<file path="src/rtl/pwm_pkg.sv">
// Shared PWM constants: FSM state encoding plus counter/synchronizer defaults
// used by both the generator and the capture block.
package pwm_pkg;

    localparam int unsigned CNT_W_DEF       = 17;
    localparam int unsigned SYNC_STAGES_DEF = 2;

    localparam logic [1:0] SEEK = 2'd0;
    localparam logic [1:0] HIGH = 2'd1;
    localparam logic [1:0] LOW  = 2'd2;

endpackage

</file>
<file path="src/rtl/pwm_cap_filter.sv">
// Input conditioning for pwm_capture: synchronizer, optional deglitch
// (PWM_CAP_DEGLITCH_EN), and registered rise/fall detection.
module pwm_cap_filter
    import pwm_pkg::*;
#(
    parameter int unsigned SYNC_STAGES  = SYNC_STAGES_DEF
`ifdef PWM_CAP_DEGLITCH_EN
  , parameter int unsigned DEGLITCH_LEN = 4
`endif
) (
    input  logic CLK,
    input  logic RST,
    input  logic pwm_in,
    output logic rise,
    output logic fall
);

    logic [SYNC_STAGES-1:0] sync;
    logic                   sync_out;
    logic                   level;
    logic                   prev;

    always_ff @(posedge CLK) begin
        if (RST) begin
            sync <= '0;
        end else begin
            sync <= {sync[SYNC_STAGES-2:0], pwm_in};
        end
    end

    assign sync_out = sync[SYNC_STAGES-1];

`ifdef PWM_CAP_DEGLITCH_EN
    localparam int unsigned RUN_W = (DEGLITCH_LEN > 1) ? $clog2(DEGLITCH_LEN) : 1;

    logic [RUN_W-1:0] run;
    logic             filt;

    // Level flips on the DEGLITCH_LEN-th consecutive differing sample; any
    // agreeing sample restarts the run, so short pulses never reach filt.
    always_ff @(posedge CLK) begin
        if (RST) begin
            filt <= 1'b0;
            run  <= '0;
        end else if (sync_out == filt) begin
            run <= '0;
        end else if (run == RUN_W'(DEGLITCH_LEN - 1)) begin
            filt <= sync_out;
            run  <= '0;
        end else begin
            run <= run + 1'b1;
        end
    end

    assign level = filt;
`else
    assign level = sync_out;
`endif

    always_ff @(posedge CLK) begin
        if (RST) begin
            prev <= 1'b0;
            rise <= 1'b0;
            fall <= 1'b0;
        end else begin
            prev <= level;
            rise <= level & ~prev;
            fall <= ~level & prev;
        end
    end

endmodule

</file>
<file path="src/rtl/pwm_capture.sv">
// PWM period/high-time capture with stuck-input timeout. Optional input
// deglitch is enabled by defining PWM_CAP_DEGLITCH_EN.
module pwm_capture
    import pwm_pkg::*;
#(
    parameter int unsigned CNT_W        = CNT_W_DEF,
    parameter int unsigned SYNC_STAGES  = SYNC_STAGES_DEF
`ifdef PWM_CAP_DEGLITCH_EN
  , parameter int unsigned DEGLITCH_LEN = 4
`endif
) (
    input  logic             CLK,
    input  logic             RST,
    input  logic             pwm_in,
    output logic [CNT_W-1:0] meas_period,
    output logic [CNT_W-1:0] meas_high,
    output logic             meas_valid,
    output logic             stuck
);

    logic             rise;
    logic             fall;
    logic [1:0]       state;
    logic [CNT_W-1:0] cnt;
    logic [CNT_W-1:0] hi_lat;

    pwm_cap_filter #(
        .SYNC_STAGES  (SYNC_STAGES)
`ifdef PWM_CAP_DEGLITCH_EN
      , .DEGLITCH_LEN (DEGLITCH_LEN)
`endif
    ) u_filter (
        .CLK    (CLK),
        .RST    (RST),
        .pwm_in (pwm_in),
        .rise   (rise),
        .fall   (fall)
    );

    always_ff @(posedge CLK) begin
        if (RST) begin
            state       <= SEEK;
            cnt         <= '0;
            hi_lat      <= '0;
            meas_period <= '0;
            meas_high   <= '0;
            meas_valid  <= 1'b0;
            stuck       <= 1'b0;
        end else begin
            meas_valid <= 1'b0;
            case (state)
                SEEK: begin
                    if (rise) begin
                        cnt   <= CNT_W'(1);
                        state <= HIGH;
                    end
                end
                HIGH, LOW: begin
                    // Saturation wins over any edge arriving in the same cycle.
                    if (cnt == '1) begin
                        meas_period <= '1;
                        meas_high   <= (state == HIGH) ? '1 : '0;
                        meas_valid  <= 1'b1;
                        stuck       <= 1'b1;
                        cnt         <= '0;
                        state       <= SEEK;
                    end else if (state == LOW && rise) begin
                        meas_period <= cnt;
                        meas_high   <= hi_lat;
                        meas_valid  <= 1'b1;
                        stuck       <= 1'b0;
                        cnt         <= CNT_W'(1);
                        state       <= HIGH;
                    end else begin
                        if (state == HIGH && fall) begin
                            hi_lat <= cnt;
                            state  <= LOW;
                        end
                        cnt <= cnt + 1'b1;
                    end
                end
                default: begin
                    state <= SEEK;
                end
            endcase
        end
    end

endmodule

</file>
<file path="config.mk">
export PLATFORM = ihp-sg13g2
export DESIGN_NAME = pwm_capture
export DESIGN_NICKNAME = d
export VERILOG_FILES = /design/src/rtl/pwm_pkg.sv /design/src/rtl/pwm_cap_filter.sv /design/src/rtl/pwm_capture.sv
export SDC_FILE = /design/constraint.sdc
export NUM_CORES = 1
export LEC_CHECK = 0
export BUFFER_PORTS_ARGS = -buffer_cell sg13g2_buf_2
export CAP_MARGIN = 20
export CORE_MARGIN = 22
export CORE_UTILIZATION = 50
export DETAILED_ROUTE_END_ITERATION = 12
export PLACE_DENSITY = 0.7
export SLEW_MARGIN = 20
export SYNTH_ARGS = -nofsm -noshare
export SYNTH_HDL_FRONTEND = slang
export SYNTH_SLANG_ARGS = --single-unit
</file>
<file path="constraint.sdc">
create_clock -name CLK -period 1.5 [get_ports CLK]
set_input_delay 0.075 -clock CLK [delete_from_list [all_inputs] [get_ports CLK]]
set_output_delay 0.075 -clock CLK [all_outputs]
set_load 0.02 [all_outputs]
</file>
=== After elaboration in Yosys (flattened, before gate mapping) ===
Index checks and enable logic that the tools add are counted.

* Register bits after elaboration: 77
* Bits in latches: 0
* Bits in writable memories: 0
* Memory bits (read-only): 0
* Input port bits: 3
* Output and inout bits: 36
* Logic and storage cells: 53
* Memories: 0

* Add/subtract/negate cells: 1
* $mul: 0
* Divide/modulo/power cells: 0
* Magnitude comparators: 0
* Eq/ne operators: 5
* Shifts and indexed selects: 0
* Mux-type cells: 18
* Bitwise gates (word level): 7
* Reduce and logical (&&, ||, !) cells: 11

{| class="wikitable"
|+ Operator list
! cell !! number
|-
| $mux W17 || 8
|-
| $pmux W17 S2 || 1
|-
| $add A17 B1 Y17 const B || 1
|-
| $eq A17 B17 Y1 const B || 1
|-
| $mux W2 || 4
|-
| $reduce_and A2 Y1 || 3
|-
| $not A1 Y1 || 5
|-
| $mux W1 || 4
|-
| $ne A4 B4 Y1 const B || 1
|-
| $pmux W2 S2 || 1
|-
| $reduce_and A4 Y1 || 1
|-
| $reduce_bool A2 Y1 || 2
|-
| $reduce_or A2 Y1 || 2
|-
| $and A1 B1 Y1 || 2
|-
| $eq A2 B1 Y1 const B || 1
|-
| $eq A2 B2 Y1 const B || 1
|-
| $logic_and A1 B1 Y1 || 2
|-
| $logic_not A2 Y1 || 1
|-
| $ne A2 B1 Y1 const B || 1
|}

=== Longest topological paths before layout ===
Gate-level depths: netlist of run 1.

* Depth in word-level cells: 6
* Depth in mapped cells: 8
* Mapped depth without buffers: 5

=== Cells and area by module ===
A second synthesis of run 1 with hierarchy kept.

* Cells, all modules: 398
* Area total of the unflattened synthesis: 7014.4 sq um

{| class="wikitable"
|+ Modules (own cells, without submodules)
! module !! times used !! cells an instance !! area an instance (sq um) !! seq. area each (sq um)
|-
| pwm_capture || 1 || 386 || 6707.7 || 3527.2
|-
| pwm_cap_filter || 1 || 12 || 306.6 || 244.9
|}

=== Worst setup path after synthesis of run 1 ===
OpenSTA, ideal clock, no wires.

* Path kind: reg2reg
* From: register cnt[1]
* To: register meas_high[7]
* Setup time: 0.133 ns
* Data arrival time: 1.260 ns
* Required time: 1.367 ns
* Path slack: 0.107 ns
* Stages on the path, launching flop included: 9
* Path buffers: 3
* Period minus slack after synthesis: 1.393 ns
* Path through: dfrbpq_1 buf_8 nand4_1 nor4_2 nand2_1 o21ai_1 buf_2 buf_8 a221oi_1

* Longest elaborated chain between the ends: 3
* Elaborated cells on any way between the ends: 4
* Classes of those cells: eq/ne: 1; mux: 1; reduce/logical: 2

{| class="wikitable"
|+ Ends and longest elaborated chain
! element !! line !! RTL
|-
| start: declaration || pwm_capture.sv:24 || <nowiki>logic [CNT_W-1:0] cnt;</nowiki>
|-
| start signal: assignment || pwm_capture.sv:79 || <nowiki>cnt <= cnt + 1'b1;</nowiki>
|-
| $eq A17 B17 Y1 (*) || pwm_capture.sv:60 || <nowiki>if (cnt == '1) begin</nowiki>
|-
| $reduce_bool A2 Y1 (no source line) || -- ||
|-
| $reduce_and A2 Y1 (no source line) || -- ||
|-
| end signal: assignment || pwm_capture.sv:62 || <nowiki>meas_high <= (state == HIGH) ? '1 : '0;</nowiki>
|-
| end signal: assignment || pwm_capture.sv:69 || <nowiki>meas_high <= hi_lat;</nowiki>
|-
| end: declaration || pwm_capture.sv:16 || <nowiki>output logic [CNT_W-1:0] meas_high,</nowiki>
|}

Every way passes the cells marked *; elsewhere a longest branch is shown, timed or not.
A chain may end at the register's enable or synchronous reset.

=== Worst setup path after layout of run 1 ===
* From: register cnt[6]
* To: register meas_high[2]

The elaborated chain is that of the path after synthesis.

==> results.sh, run 1 <==
export IMPL_first_global_vias=3299
export IMPL_finalSetupTns_ns=0
export IMPL_gp_congestion=0.502
export IMPL_drt_vias_per_instance=5.69
export IMPL_insertion_delay_ns=0.34
export IMPL_drv_max_cap_violation_count=0
export IMPL_synth_area_top_cells="sg13g2_dfrbpq_1 56%, sg13g2_nand2_1 9.0%, sg13g2_a21oi_1 7.2%, sg13g2_a221oi_1 4.5%, sg13g2_nor2_1 2.9%"
export IMPL_cts_root_buffer_cell="sg13g2_buf_4"
export IMPL_numClockSinks=77
export IMPL_arrival_ns=1.58
export IMPL_synth_top_cell_by_area="sg13g2_dfrbpq_1"
export IMPL_finalHoldViolCount=0
export IMPL_period_minus_slack_ns=1.40
export IMPL_final_period_utilization=0.933
export IMPL_dominantRegCellSynth="sg13g2_dfrbpq_1"
export IMPL_timing_setup_critical_path_class="reg2reg"
export IMPL_hold_class="reg2reg"
export IMPL_num_vias=3299
export IMPL_max_clock_path_buffers=2
export IMPL_antenna_left=0
export IMPL_port_buffer_count=38
export IMPL_power_switching_fraction=0.142
export IMPL_p_switching_mw=0.600
export IMPL_tritoncts="done"
export IMPL_final_setup_skew_ns=0.00368
export IMPL_design_core_area_sq_um=13200
export IMPL_dpl_hpwl_um=9510
export IMPL_overall_die_height_um=160
export IMPL_finish_cell_count_without_fillers=580
export IMPL_max_slew_margin=0.772
export IMPL_numCtsBuffers=17
export IMPL_multi_input_comb_area_sq_um=2520
export IMPL_share_of_layout_cells_above_drive_strength_1=0.117
export IMPL_yosys_warnings=1
export IMPL_drt_first_pass_iters=4
export IMPL_synth_top_cells_by_count="84 x sg13g2_nand2_1, 77 x sg13g2_dfrbpq_1, 54 x sg13g2_a21oi_1"
export IMPL_finalSetupViolations=0
export IMPL_synth_cell_type_count=29
export IMPL_wire_per_inst_um=21.5
export IMPL_yosysMostFrequentCell="sg13g2_nand2_1"
export IMPL_antenna_cells_inserted=0
export IMPL_overflow=0
export IMPL_crit_path_max_incr_delay_ns=0.24
export IMPL_yosys_area_top_type_share=0.557
export IMPL_vdd_drop_max_uv=11600
export IMPL_outcome="finished, violations left"
export IMPL_numPlacedInstances=553
export IMPL_cts_htree_levels=4
export IMPL_groute_usage_overall=0.0685
export IMPL_well_tap_count=0
export IMPL_seqPwrFrac=0.661
export IMPL_net_count_final=582
export IMPL_layout_area_seq_sq_um=3770
export IMPL_design_portCount=39
export IMPL_area_delta_synth_final_pct=22.6
export IMPL_average_size_of_a_mapped_cell_sq_um=16.4
export IMPL_yosys_register_bits=77
export IMPL_n_fill_cell=711
export IMPL_power_frac_comb=0.022
export IMPL_drt_first_iter_violations=207
export IMPL_post_route_drc_count=0
export IMPL_worst_setup_path_start_kind="flop"
export IMPL_slowest_stage="sg13g2_dfrbpq_1"
export IMPL_crit_buf_inv=2
export IMPL_critPathMaxFanout=8
export IMPL_core_rowCount=30
export IMPL_critical_path_top_delay_family="simple AND/OR/NAND/NOR gates"
export IMPL_initial_antenna_violation_count=0
export IMPL_timing_critical_path_to_type="flop"
export IMPL_power_share_clock=0.318
export IMPL_power_per_cell_area_nw_per_um2=508
export IMPL_p_leak_nw=336
export IMPL_number_of_max_fanout_violations_in_the_final_report=1
export IMPL_initial_core_util=0.514
export IMPL_grt_max_degree=17
export IMPL_finalMaxSlewViolations=0
export IMPL_achievable_frequency_mhz=714
export IMPL_cts_clk_slew_worst_paths_ns=0.04
export IMPL_die_area_sq_um=25700
export IMPL_post_synth_instance_area_sq_um=6770
export IMPL_fp_dieW_um=160
export IMPL_critical_path_cell_chain="nand3_1 > nor4_2 > buf_1 > a21oi_2 > buf_2 > a221oi_1"
export IMPL_violations="fanout limit"
export IMPL_post_synth_inst_count=413
export IMPL_seq_area_frac_synth=0.557
export IMPL_tightest_slew_ns=0.571
export IMPL_post_detailed_routing_wire_length_um=12500
export IMPL_intPower_mw=3.62
export IMPL_critical_path_required_ns=1.68
export IMPL_grt_pass1_wl_um=20200
through the flow:
step | utilization | hold WS, ns | setup slack, ns | total power [mW] | area (sq um)
after global routing | 0.630 | 0.248 | -0.00332 | 4.33 | 8300
after detailed placement | 0.593 | 0.234 | 0.0406 | 2.90 | 7810
after global placement | 0.593 | 0.230 | 0.123 | 2.90 | 7810
after CTS | 0.626 | 0.251 | 0.0220 | 4.24 | 8250
final | 0.630 | 0.256 | 0.100 | 4.22 | 8300
after floorplan | - | 0.165 | 0.107 | 2.88 | 7320
layer usage:
layer	share of wire	up-vias	routed length (um)	track usage
Metal5	0	-	0	0
Metal4	0.035	0	441	0.000354
Metal3	0.42	96	5200	0.102
Metal2	0.55	1465	6810	0.182
Metal1	-	1738	-	-
worst reg2reg max path, delay by kind of cell (launching register included):
family,cells,stage delay (ns)
DFF,1,0.24
buffers and inverters,2,0.34
and+or+nand+nor,2,0.35
AOI/OAI and AO/OA,2,0.33
power by group through the flow:
stage,combinational (mW),clock (mW),sequential [mW]
global placement,0.0825,0,2.82
global route,0.104,1.44,2.79
CTS,0.0870,1.37,2.79
floorplan,0.0626,0,2.82
finish,0.0911,1.34,2.79
detailed placement,0.0836,0,2.82
state kept, by name, indices dropped and copies added (netlist names):
register,cells
hi_lat,17
u_filter.sync,2
state,2
u_filter.rise,1
cnt,17
meas_valid,1
stuck,1
meas_period,17
meas_high,17
u_filter.fall,1
u_filter.prev,1
cell usage in the layout (no fill, tap or decap), drive strengths merged:
cell,n
buf,117
nand2,84
dfrbpq,77
tiehi,77
a21oi,55
inv,33
nor2,27
a221oi,21
o21ai,20
nor3,13
nand4,10
nor4,9
nor2b,7
nand3,6
and2,4
and4,3
nand2b,3
a21o,3
mux2,2
a22oi,2
nand3b,2
dlygate4sd3,2
or2,1
xnor2,1
or3,1
final cells by class:
type                    count  share of cell area
flip-flops and latches     77               0.454
multi-input cells         274               0.304
repair buffers            102               0.106
tie cells                  77              0.0673
clock buffers              17              0.0472
inverters                  30              0.0197
clock inverters             3             0.00197
cell families after synthesis:
family	count (synthesis)	share of synthesized area
compound gates	101	0.155
mux	2	0.00536
simple gates	170	0.209
other cells	1	0.00107
buf+inv	61	0.0705
flops	77	0.557
xor+xnor	1	0.00214
repair_timing:
action,CTS,global route
hold endpoints to repair,2,0
resized for setup,0,2
setup buffers,0,5
hold buffers,2,0
setup endpoints to repair,0,32
worst paths after layout:
kind | depth (start not counted) | to | slack [ns] | startpoint
min | 1 | u_filter.fall | 0.26 | u_filter.sync[1]
max | 6 | meas_high[2] | 0.10 | cnt[6]
min reg2reg | 1 | u_filter.fall | 0.26 | u_filter.sync[1]
max reg2reg | 6 | meas_high[2] | 0.10 | cnt[6]
(Power assumes the default switching activity.)
==> inputs of run 2 (changes only) <==
Settings changed: CORE_MARGIN 22 to default.
==> run 2 against run 1 <==
- the flow still finishes with violations (fanout limit)
- utilization increased by 0.50 points
- register-to-register slack about the same
- worst setup slack improved by 0.012 ns
- power fell by 0.36%
- combinational power shrank 2.3%
- clock-buffer cell count unchanged
- via count decreased by 1.8%
- critical path depth grew 2
- routed wire length fell by 3.0%
- critical path type unchanged
==> results.sh, run 2 (synthesized netlist as in run 1, its figures left out) <==
export IMPL_cts_htree_levels=4
export IMPL_cts_root_buffer_cell="sg13g2_buf_4"
export IMPL_drt_first_iter_violations=176
export IMPL_slowest_stage="sg13g2_nand4_1"
export IMPL_period_minus_slack_ns=1.39
export IMPL_post_route_drc_count=0
export IMPL_grt_pass1_wl_um=19900
export IMPL_outcome="finished, violations left"
export IMPL_tritoncts="done"
export IMPL_power_share_clock=0.316
export IMPL_vdd_drop_max_uv=7010
export IMPL_min_from="u_filter.sync[1]"
export IMPL_cts_clk_slew_worst_paths_ns=0.03
export IMPL_max_slew_margin=0.894
export IMPL_num_vias=3241
export IMPL_dpl_hpwl_um=9430
export IMPL_core_rowCount=30
export IMPL_drt_vias_per_instance=5.52
export IMPL_reg2regPathDepth=8
export IMPL_groute_usage_overall=0.0748
export IMPL_power_frac_comb=0.021
export IMPL_seqPwrFrac=0.663
export IMPL_layout_common_cells="84 x sg13g2_nand2_1, 77 x sg13g2_dfrbpq_1, 77 x sg13g2_tiehi"
export IMPL_drt_first_pass_iters=4
export IMPL_first_global_vias=3303
export IMPL_net_count_final=589
export IMPL_min_path_cells=1
export IMPL_critical_path_cell_chain="nand4_1 > nor4_2 > buf_1 > nand2_1 > o21ai_1 > buf_2 > buf_2 > a221oi_1"
export IMPL_numClockSinks=77
export IMPL_power_per_cell_area_nw_per_um2=504
export IMPL_hold_slack_ns=0.252
export IMPL_post_route_cell_area_sq_um=8330
export IMPL_drv_max_cap_violation_count=0
export IMPL_finalHoldViolCount=0
export IMPL_overflow=0
export IMPL_antenna_left=0
export IMPL_well_tap_count=0
export IMPL_fp_dieW_um=151
export IMPL_crit_buf_inv=3
export IMPL_post_detailed_routing_wire_length_um=12100
export IMPL_max_clock_path_buffers=2
export IMPL_achievable_frequency_mhz=721
export IMPL_critical_path_required_ns=1.70
export IMPL_area_delta_synth_final_pct=23.0
export IMPL_initial_core_util=0.516
export IMPL_worst_setup_path_start_kind="flop"
export IMPL_grt_max_degree=17
export IMPL_reg2reg_setup_slack_ns=0.11
export IMPL_violations="fanout limit"
export IMPL_antenna_cells_inserted=0
export IMPL_power_switching_fraction=0.139
export IMPL_holdPathEnd="u_filter.fall"
export IMPL_gp_congestion=0.479
export IMPL_number_of_max_fanout_violations_in_the_final_report=1
export IMPL_critical_path_top_delay_family="simple AND/OR/NAND/NOR gates"
export IMPL_crit_path_max_incr_delay_ns=0.20
export IMPL_reg2reg_to="meas_high[1]"
export IMPL_finalMaxSlewViolations=0
export IMPL_dpl_instance_area_sq_um=7840
export IMPL_numCtsBuffers=17
export IMPL_timing_critical_path_to_type="flop"
export IMPL_final_period_utilization=0.925
export IMPL_tightest_slew_ns=0.265
export IMPL_design_portCount=39
export IMPL_finalSetupViolations=0
export IMPL_hold_class="reg2reg"
export IMPL_die_area_sq_um=22900
export IMPL_intPower_mw=3.62
export IMPL_overall_die_height_um=151
export IMPL_critPathMaxFanout=8
export IMPL_insertion_delay_ns=0.34
export IMPL_finalSetupTns_ns=0
export IMPL_mostFrequentLayoutCell="sg13g2_nand2_1"
export IMPL_arrival_ns=1.59
export IMPL_initial_antenna_violation_count=0
export IMPL_share_of_layout_cells_above_drive_strength_1=0.118
export IMPL_p_leak_nw=329
export IMPL_port_buffer_count=38
export IMPL_worstReg2RegStart="cnt[0]"
export IMPL_timing_setup_critical_path_class="reg2reg"
export IMPL_p_switching_mw=0.585
export IMPL_design_core_area_sq_um=13100
export IMPL_wire_per_inst_um=20.6
export IMPL_path_common_cell="sg13g2_buf_2"
export IMPL_final_setup_skew_ns=0.00350
run 2: cell types whose count changed in the layout (fill, tap and decap cells not counted), sizes merged:
cell / before / now
buf: 117 / 124
run 2: repair_timing:
item                                   CTS  global route
setup buffers                            0             7
hold buffers                             2             0
endpoints found under the hold margin    4             0
setup endpoints to repair                0            23
resized for setup                        0             2
run 2: area by class of cell:
type                            count  area (sq um)
Fill cell                         700          4790
Sequential cell                    77          3770
Multi-Input combinational cell    274          2520
Timing Repair Buffer              109           913
Tie cell                           77           559
Clock buffer                       17           392
Inverter                           30           163
Clock inverter                      3          16.3
run 2: worst max path at each step:
stage	start	end	slack [ns]	depth (start not counted)
2_1_floorplan	cnt[1]	meas_high[7]	0.11	8
3_3_place_gp	cnt[3]	meas_period[1]	0.11	8
3_5_place_dp	cnt[2]	meas_high[15]	0.03	6
4_1_cts	cnt[2]	meas_high[15]	0.02	6
5_1_grt	state[1]	meas_period[13]	-0.008	7
6_report	cnt[0]	meas_high[1]	0.11	8
run 2: stage by stage:
step           power [mW]  setup WS [ns]  cells   util
2_1_floorplan        2.88          0.107    489      -
6_report             4.20          0.112    587  0.635
5_1_grt              4.34       -0.00795    587  0.635
3_5_place_dp         2.90         0.0310    558  0.597
4_1_cts              4.23         0.0222    580  0.631
3_3_place_gp         2.90          0.107    558  0.597
run 2: metal layers:
metal / routed length [um] / track usage
Metal3: 5190 / 0.117
Metal5: 1 / 0
Metal4: 500 / 0.00177
Metal2: 6380 / 0.189
run 2: power groups by stage:
stage | clock network [mW] | registers, mW | logic, mW
finish | 1.33 | 2.79 | 0.0890
global route | 1.45 | 2.78 | 0.102
CTS | 1.36 | 2.79 | 0.0853
detailed placement | 0 | 2.82 | 0.0819
global placement | 0 | 2.82 | 0.0809
floorplan | 0 | 2.82 | 0.0626
